==> src/rtl/alu_operate_sequencer.sv <==
// LC-3 ADD/AND/NOT sequencer owning the 8x16 register file; legal ops take 4 cycles (IDLE-READ-EXEC-WRITE).
// Illegal opcodes take 2 cycles; instr_ready is low while busy and while an external load is pending.
module alu_operate_sequencer (
  input  logic        clk,
  input  logic        rst_n,
  input  logic        instr_valid,
  input  logic [15:0] instr,
  output logic        instr_ready,
  input  logic        ext_wr_en,
  input  logic [2:0]  ext_wr_addr,
  input  logic [15:0] ext_wr_data,
  input  logic [2:0]  dbg_addr,
  output logic [15:0] dbg_data,
  output logic [1:0]  alu_select,
  output logic [15:0] alu_in_a,
  output logic [15:0] alu_in_b,
  input  logic [15:0] alu_out,
  output logic [2:0]  nzp,
  output logic        done,
  output logic        illegal
);

  typedef enum logic [2:0] {
    S_IDLE,
    S_READ,
    S_EXEC,
    S_WRITE,
    S_ILLEGAL
  } state_t;

  localparam logic [3:0] OP_ADD = 4'b0001;
  localparam logic [3:0] OP_AND = 4'b0101;
  localparam logic [3:0] OP_NOT = 4'b1001;

  state_t      state, next_state;
  logic [15:0] rf [8];
  logic [15:0] instr_q;
  logic [15:0] result_q;
  logic        in_legal;
  logic [15:0] b_operand;
  logic [1:0]  sel_dec;

  // Opcode of the word being offered decides the branch out of IDLE.
  assign in_legal = (instr[15:12] == OP_ADD) || (instr[15:12] == OP_AND) ||
                    (instr[15:12] == OP_NOT);

  always_comb begin
    b_operand = 16'h0000;
    sel_dec   = 2'b00;
    case (instr_q[15:12])
      OP_AND: sel_dec = 2'b10;
      OP_NOT: sel_dec = 2'b01;
      default: sel_dec = 2'b00;
    endcase
    if (instr_q[15:12] != OP_NOT) begin
      if (instr_q[5]) b_operand = {{11{instr_q[4]}}, instr_q[4:0]};
      else            b_operand = rf[instr_q[2:0]];
    end
  end

  always_ff @(posedge clk or negedge rst_n) begin
    if (!rst_n) state <= S_IDLE;
    else        state <= next_state;
  end

  always_comb begin
    next_state  = state;
    instr_ready = 1'b0;
    done        = 1'b0;
    illegal     = 1'b0;
    case (state)
      S_IDLE: begin
        instr_ready = !ext_wr_en;
        if (instr_valid && !ext_wr_en) next_state = in_legal ? S_READ : S_ILLEGAL;
      end
      S_READ:    next_state = S_EXEC;
      S_EXEC:    next_state = S_WRITE;
      S_WRITE: begin
        done       = 1'b1;
        next_state = S_IDLE;
      end
      S_ILLEGAL: begin
        illegal    = 1'b1;
        next_state = S_IDLE;
      end
      default:   next_state = S_IDLE;
    endcase
  end

  always_ff @(posedge clk or negedge rst_n) begin
    if (!rst_n) begin
      for (int i = 0; i < 8; i++) rf[i] <= 16'h0000;
      instr_q    <= 16'h0000;
      result_q   <= 16'h0000;
      alu_in_a   <= 16'h0000;
      alu_in_b   <= 16'h0000;
      alu_select <= 2'b00;
      nzp        <= 3'b010;
    end else begin
      case (state)
        S_IDLE: begin
          if (ext_wr_en) rf[ext_wr_addr] <= ext_wr_data;
          else if (instr_valid) instr_q <= instr;
        end
        S_READ: begin
          alu_in_a   <= rf[instr_q[8:6]];
          alu_in_b   <= b_operand;
          alu_select <= sel_dec;
        end
        S_EXEC: result_q <= alu_out;
        S_WRITE: begin
          rf[instr_q[11:9]] <= result_q;
          if (result_q[15])             nzp <= 3'b100;
          else if (result_q == 16'h0000) nzp <= 3'b010;
          else                          nzp <= 3'b001;
        end
        default: ;
      endcase
    end
  end

  assign dbg_data = rf[dbg_addr];

endmodule

==> config.mk <==
export PLATFORM = ihp-sg13g2
export DESIGN_NAME = alu_operate_sequencer
export DESIGN_NICKNAME = d
export VERILOG_FILES = /design/src/rtl/alu_operate_sequencer.sv
export SDC_FILE = /design/constraint.sdc
export NUM_CORES = 1
export LEC_CHECK = 0
export BUFFER_PORTS_ARGS = -buffer_cell sg13g2_buf_2
export CORE_MARGIN = 24
export CORE_UTILIZATION = 55
export CTS_CLUSTER_DIAMETER = 40
export DETAILED_ROUTE_END_ITERATION = 6
export PLACE_DENSITY = 0.81
export RECOVER_POWER = 100
export SYNTH_ARGS = -nofsm -noshare
export SYNTH_HDL_FRONTEND = slang
export SYNTH_SLANG_ARGS = --single-unit
==> constraint.sdc <==
create_clock -name clk -period 1.4 [get_ports clk]
set_clock_uncertainty 0.15 [all_clocks]
set_input_delay 0.28 -clock clk [delete_from_list [all_inputs] [get_ports clk]]
set_output_delay 0.28 -clock clk [all_outputs]
set_load 0.03 [all_outputs]
# == Yosys cells after proc, flatten, opt, wreduce, memory -nomap -nowiden ==
# Index checks and enable logic that the tools add are counted.
# totals
regBits,200
out_inout_bits,56
word_cells,79
# classes
magnitude_cmp,7
n_eq_ne,12
mux,28
bitwise,6
n_reduce_logical,11
# ops
operator,count
bitwise mux 128 bit,2
case mux 128 bit (2 select lines),1
two-way mux 16 bit,10
binary-select mux 16 bit (select 3 bit),3
two-way mux 128 bit,1
demux 16 bit (select 3 bit),2
>= comparator 4 bit (second input constant),5
NOT 3 -> 4 bit,5
zero test 16 bit,1
two-way mux 3 bit,3
case mux 3 bit (3 select lines),1
equality test 4 x 3 -> 1 bit (second input constant),2
equality test 4 bit (second input constant),2
< comparator 4 x 1 -> 1 bit (second input constant),2
equality test 3 x 2 -> 1 bit (second input constant),2
equality test 4 x 1 -> 1 bit (second input constant),1
!= test 2 bit (second input constant),2
!= test 4 bit (second input constant),1
case mux 2 bit (2 select lines),1
equality test 3 x 1 -> 1 bit (second input constant),1
equality test 3 bit (second input constant),1
logical AND 1 bit,3
zero test 3 bit,1
two-way mux 1 bit,3
7 further kinds,8

# == Logic depth before layout (Yosys ltp) ==
# Gate-level depths: netlist of run 1.
# depth
depth_word,8
ltp_mapped,9
depth_no_buf,4

# == Worst setup path after synthesis of run 1 ==
# OpenSTA, ideal clock, no wires.
# synth_path
path_kind,input-to-output
startpoint,input port dbg_addr[2]
endpoint,output port dbg_data[0]
t_arrival_ps,1115
required_time_ps,970
setup_slack_ps,-145
stages,4
path_buffers,2
cell_sequence,buf_1 > buf_2 > mux4_1 > mux2_1
# synth_between
elab_chain_cells,4
# synth_lines
element,line_no,text
"start, declared",12,"input logic [2:0] dbg_addr,"
NOT 3 -> 4 bit (implied by the code),122,assign dbg_data = rf[dbg_addr];
binary-select mux 16 bit (select 3 bit),122,
two-way mux 16 bit (implied by the code) (2 in a row),122,
"end, declared",13,"output logic [15:0] dbg_data,"
# Every way passes these cells. The select of a mux whose other input is x is not followed.

# == Worst setup path after layout of run 1 ==
# layout_path
startpoint,register state[0]
endpoint,register rf[85] (netlist bit)
# layout_between
elab_chain_cells,3
elab_cells_between_ends,6
# layout_lines
element,line_no,text
"start, declared",35,"state_t state, next_state;"
"start signal, assigned",63,else state <= next_state;
equality test 3 x 2 -> 1 bit or zero test 3 bit (tied branches),100,case (state)
nonzero test 2 bit (no source line) or != test 2 bit (tied branches),n/a,
AND reduction 2 bit (no source line),n/a,
"end signal, assigned by index",102,if (ext_wr_en) rf[ext_wr_addr] <= ext_wr_data;
"end signal, assigned by index",112,rf[instr_q[11:9]] <= result_q;
"end, declared",36,logic [15:0] rf [8];
# Several ways; a longest one is shown, not always the timed one.
# A chain may end at the register's enable or synchronous reset.

==> flow_metrics.tcl, run 1 <==
set metrics [dict create \
    nNetsFinal 1699 \
    area_growth_pct 29.01 \
    violations "max-fanout violations, negative setup slack" \
    cp.arrival_ns 1.68 \
    cts_max_level 5 \
    place_ws_ns -0.3284 \
    gr-total-overflow 0 \
    leakage_nw 1017 \
    antenna_found_initial 0 \
    dp_hpwl_um 44910 \
    synth_top_area_frac 0.4248 \
    start_util 0.5630 \
    clk_latency_ns 0.39 \
    slew_headroom 0.8660 \
    dr.pass1.iters 5 \
    worstPathRequired_ns 1.49 \
    clock-sinks 200 \
    dieWidth_um 252.8 \
    maxCapViolations 0 \
    ant_nets 0 \
    clk_pin_slew_worst_paths_ns 0.03 \
    synthesis.area_um2 23060 \
    die_h_um 252.8 \
    clock_path_buffers 3 \
    drive_above_1_share 0.2799 \
    fillers 1491 \
    power.density_nw_per_um2 1045 \
    die-area_um2 63900 \
    avgRoutedWirePerCell_um 49.60 \
    internal_power_mw 21.05 \
    drv_fanout 1 \
    fmax_mhz 629.7 \
    grt_usage 0.1461 \
    drt_first_iter_violations 2095 \
    vias 14120 \
    syn_nets 1225 \
    yosysMostFrequentCell "dfrbpq_1" \
    fin_ws_ns -0.1882 \
    crit_path_max_fanout 8 \
    switching_share 0.3229 \
    viasPerCell 8.575 \
    clock-root-buffer "buf_8" \
    period_minus_slack_ns 1.588 \
    ys_top_cells_by_area "dfrbpq_1, mux2_1, mux4_1" \
    yosysWarnings 1 \
    hp-class "in2reg" \
    start_kind "register" \
    synthCells 1167 \
    synth_cell_types 30 \
    yosys_register_bits 200 \
    route.metal4.wl_um 13820 \
    grt_pass1_vias 12610 \
    drcViolationCount 0 \
    holdWs_ns 0.08459 \
    setup_viol 159 \
    portBuffers 113 \
    combPwrFrac 0.417 \
    num_io_pins 114 \
    row_count 53 \
    n_antenna_cell 0 \
    ys_top_cells_by_count "dfrbpq_1, mux2_1, o21ai_1" \
    end_kind "register" \
    core_area_um2 40970 \
    synthFlopType "dfrbpq_1" \
    hold_viol 0 \
    rsz0062_at_grt "true" \
    ir_drop_uv 17540 \
    power_frac_clock 0.173 \
    tightest_slew_ns 0.3361 \
    finalCritPeriodShare 1.134 \
    cts_tree "done" \
    routabilityCongestion 0.5519 \
    grt_max_degree 17 \
    metal2Wirelength_um 31810 \
    slew_violations 0 \
    totalPowerFinal_mw 31.10 \
    wl_metal3_um 34310 \
    critPathKind "reg2reg" \
    seq_power_share 0.410 \
    grt_pass1_wl_um 105600 \
    synth_area_leader_cell "dfrbpq_1" \
    avgSynthCellArea_um2 19.76 \
    totalWireLength_um 81690 \
    cts_inserted_buffers 49 \
    status "finished with violations" \
    tap_cells 0 \
    p_switching_mw 10.04 \
    yosysSeqAreaShare 0.4248 \
]
[cell families (layout without fill, tap and decap cells)]
group / count (synthesis) / in the layout / synth area share
buf+inv: 175 / 655 / 0.07450
flops: 200 / 200 / 0.4248
compound gates: 204 / 204 / 0.08275
simple gates: 312 / 312 / 0.1325
mux: 276 / 276 / 0.2855
[path summary, 6_finish.rpt]
path,from,end,slack (ns),cells past startpoint
max,state[0]$_DFFE_PN0P_,rf[85]$_DFFE_PN0P_,-0.19,8
min reg2reg,alu_in_a[8]$_DFFE_PN0P_,alu_in_a[8]$_DFFE_PN0P_,0.13,2
min,ext_wr_data[3],rf[115]$_DFFE_PN0P_,0.08,4
max in group asynchronous,rst_n,rf[109]$_DFFE_PN0P_,0.11,4
min in group asynchronous,rst_n,rf[126]$_DFFE_PN0P_,0.24,2
max reg2reg,state[0]$_DFFE_PN0P_,rf[85]$_DFFE_PN0P_,-0.19,8
[power by group through the flow]
stage	clock, mW	sequential (mW)	combinational [mW]
after floorplan	0	12.1	6.83
after global placement	0	12.5	9.40
after global routing	5.54	12.8	13.4
after detailed placement	0	12.7	9.65
after CTS	5.19	12.5	11.4
final	5.39	12.7	13.0
[worst max-delay path, cell delays in order (launching register included)]
cell and delay, ns:
dfrbpq_2 0.20, nor2b_2 0.18, buf_1 0.11, nand3b_1 0.08, buf_4 0.10, buf_2 0.10, buf_2 0.14, o21ai_1 0.19
mux2_1 0.19
[cell type report]
type,count,area [um^2],area share
inverter,28,174.2,0.005854
timing repair buffer,570,6405,0.2152
sequential,200,10040,0.3373
multi-input combinational,792,11590,0.3896
clock buffer,49,1504,0.05055
clock inverter,8,43.55,0.001463
[flip-flops by register name, indices dropped and copies added (netlist names)]
register    cells
result_q       16
nzp             3
alu_in_b       16
state           3
alu_select      2
instr_q        16
alu_in_a       16
rf            128
[cell usage in the layout, fill, tap and decap left out, types with 2 or more instances in the layout]
| master | netlist | routed |
|---|---|---|
| nand3b_1 | 8 | 8 |
| dlygate4sd3_1 | 0 | 34 |
| a22oi_1 | 2 | 2 |
| buf_8 | 11 | 103 |
| mux2_1 | 197 | 191 |
| a21oi_1 | 29 | 29 |
| mux4_1 | 79 | 79 |
| nor2b_2 | 2 | 3 |
| nand4_1 | 108 | 108 |
| nand2_1 | 58 | 53 |
| nor4_1 | 17 | 16 |
| inv_2 | 1 | 2 |
| or3_1 | 2 | 2 |
| o21ai_1 | 163 | 163 |
| nand2b_1 | 16 | 16 |
| nor2_1 | 4 | 4 |
| buf_4 | 17 | 27 |
| nand2_2 | 0 | 5 |
| buf_2 | 23 | 153 |
| dfrbpq_2 | 0 | 131 |
| dfrbpq_1 | 200 | 69 |
| and2_1 | 14 | 13 |
| inv_1 | 27 | 32 |
| mux2_2 | 0 | 6 |
| buf_1 | 92 | 277 |
| or2_1 | 2 | 2 |
| nor2b_1 | 22 | 21 |
| a221oi_1 | 10 | 10 |
| nand3_1 | 42 | 42 |
| buf_16 | 4 | 25 |
| and3_1 | 14 | 14 |
[per-stage QoR]
step	TNS, ns	cell area (um^2)	util	std cells
finish	-14.51	29760	0.7264	1647
global route	-23.80	29760	0.7264	1647
CTS	-4.566	29280	0.7146	1591
detailed placement	-11.72	25670	0.6265	1401
global placement	-7.424	25660	0.6264	1400
floorplan	-1.819	23180	-	1167
[repair_timing]
| action | in CTS | in global routing |
|---|---|---|
| hold buffers | 34 | 0 |
| hold endpoints to repair | 33 | 0 |
| gates resized for setup | 206 | 59 |
| endpoints found under the setup margin | 158 | 187 |
| pin swaps | 25 | 24 |
| gates cloned | 0 | 0 |
| setup buffers | 100 | 61 |
[metal layers]
layer	global-route usage	part of all wire	vias to the layer above
Metal1	-	-	5586
Metal2	0.3438	0.39	6635
Metal3	0.2314	0.42	1718
Metal4	0.02083	0.17	184
Metal5	0.001765	0.021	-
No activity file was read; power rests on OpenSTA's default activity.
==> run 2, diff against run 1 <==
- CORE_ASPECT_RATIO: not set -> 1.1
- TNS_END_PERCENT: not set -> 10
==> run 2 against run 1 <==
The run still ends with max-fanout violations, negative setup slack unresolved; maximum frequency about the same; global-route usage fell by 1.3 points; power is 4.2% lower; register-to-register slack improved by 0.04 ns; cell area shrank 2.8%; first-iteration DRC count decreased by 9.4%; critical path depth fell by 3; count of clock-buffer cells in the layout stayed put; utilization shrank 2.5 points; sequential cell count unchanged; critical path type is now in2async; critical endpoint is now rf[107]$_DFFE_PN0P_; largest cell class unchanged.
==> flow_metrics.tcl, run 2 (synthesis gave the netlist of run 1 again) <==
set metrics [dict create \
    ff2ff_path_depth 7 \
    slew_violations 0 \
    final_cell_mix "buf_1, mux2_1, o21ai_1" \
    crit_path_max_fanout 7 \
    dr.pass1.iters 5 \
    largest_register_ffs 128 \
    fin_ws_ns -0.1895 \
    finalInstanceArea_um2 28930 \
    regToRegEndpoint "rf[103]$_DFFE_PN0P_" \
    totalWireLength_um 73060 \
    hold_end "rf[105]$_DFFE_PN0P_" \
    cts_max_level 5 \
    rsz0062_at_grt "true" \
    grt_usage 0.1329 \
    viasPerCell 8.260 \
    clk_pin_slew_worst_paths_ns 0.03 \
    hold_viol 0 \
    final_common_cell "buf_1" \
    core_area_um2 41250 \
    period_minus_slack_ns 1.589 \
    drt_first_iter_violations 1898 \
    fillers 1614 \
    tightest_slew_ns 0.3447 \
    cp.arrival_ns 1.62 \
    die_h_um 262.8 \
    die-area_um2 63920 \
    row_count 56 \
    start_kind "input port" \
    end_kind "asynchronous set/reset pin" \
    hp-start "ext_wr_data[9]" \
    reg2reg_slack_ns -0.15 \
    grt_pass1_wl_um 95670 \
    hp-class "in2reg" \
    num_io_pins 114 \
    clock-sinks 200 \
    fmax_mhz 629.1 \
    n_antenna_cell 0 \
    finalNonFillerCells 1606 \
    avgRoutedWirePerCell_um 45.49 \
    leakage_nw 1057 \
    top_usage_layer "Metal2" \
    start_util 0.5591 \
    dp_hpwl_um 43450 \
    area_growth_pct 25.42 \
    regMostFlops "rf" \
    grt_pass1_vias 11950 \
    portBuffers 113 \
    critPathKind "in2async" \
    drcViolationCount 0 \
    ant_nets 0 \
    metal2_usage 0.3091 \
    grt_max_degree 17 \
    use_metal4 0.02012 \
    nNetsFinal 1658 \
    vias 13270 \
    placedInstanceArea_um2 25580 \
    clock_path_buffers 3 \
    violations "max-fanout violations, negative setup slack" \
    power.density_nw_per_um2 1030 \
    setup_viol 247 \
    dpl.cell_count 1407 \
    place_ws_ns -0.1270 \
    status "finished with violations" \
    fin_util 0.7012 \
    drive_above_1_share 0.2447 \
    finalCritPeriodShare 1.135 \
    antenna_found_initial 0 \
    clock-root-buffer "buf_8" \
    ir_drop_uv 23920 \
    drv_fanout 1 \
    clk_latency_ns 0.39 \
    dieWidth_um 243.3 \
    tap_cells 0 \
    cts_tree "done" \
    routabilityCongestion 0.5168 \
    timing.rr.start "state[0]$_DFFE_PN0P_" \
    gr-total-overflow 0 \
    hold_depth 4 \
    grt_use_metal3 0.2131 \
    maxCapViolations 0 \
    cts_inserted_buffers 49 \
    slew_headroom 0.8625 \
    worstPathRequired_ns 1.43 \
]
-- run 2: cell types whose count changed in the layout (fill, tap and decap cells not counted), sizes merged --
cell | before | now
buf | 585 | 543
dlygate4sd3 | 34 | 35
-- run 2: layout make-up --
| class | instances | area, um^2 | share of cell area |
|---|---|---|---|
| Inverter | 28 | 166.9 | 0.005771 |
| Multi-Input combinational cell | 792 | 11590 | 0.4006 |
| Clock inverter | 8 | 43.55 | 0.001505 |
| Timing Repair Buffer | 529 | 5603 | 0.1937 |
| Sequential cell | 200 | 10020 | 0.3464 |
| Clock buffer | 49 | 1504 | 0.05200 |
-- run 2: metrics by stage --
stage / hold slack [ns] / TNS, ns / power (mW)
after floorplan: 0.1388 / -2.256 / 18.93
after global placement: 0.1213 / -5.033 / 21.71
after detailed placement: 0.1249 / -7.505 / 22.11
after CTS: 0.06594 / -3.287 / 28.30
after global routing: 0.08134 / -24.26 / 30.58
final: 0.1007 / -15.14 / 29.80
-- run 2: report_power, final --
group | internal (mW) | switching, mW
combinational | 5.86 | 5.75
sequential | 11.2 | 1.69
clock | 3.42 | 1.92
-- run 2: worst max path at each step --
stage	slack, ns	from	end
6_report	-0.19	rst_n	rf[107]$_DFFE_PN0P_
5_1_grt	-0.20	rst_n	rf[107]$_DFFE_PN0P_
3_5_place_dp	-0.13	dbg_addr[2]	dbg_data[5]
3_3_place_gp	-0.1	dbg_addr[2]	dbg_data[8]
4_1_cts	-0.10	rf[52]$_DFFE_PN0P_	dbg_data[4]
2_1_floorplan	-0.05	state[0]$_DFFE_PN0P_	rf[37]$_DFFE_PN0P_
-- run 2: critical path, cell delays in order --
cell           delay, ns
dlygate4sd3_1       0.34
buf_1               0.20
buf_1               0.35
buf_8               0.17
buf_1               0.27
-- run 2: what timing repair did --
item / CTS / global route
pin swaps: 13 / 8
resized for setup: 163 / 35
hold endpoints to repair: 34 / 0
hold buffers: 35 / 0
endpoints found under the setup margin: 128 / 152
setup buffers: 41 / 66
-- run 2: per-layer routing --
metal   part of all wire  wire length, um
Metal4              0.16            11440
Metal3              0.43            31370
Metal2              0.41            29730
Metal5            0.0072              524
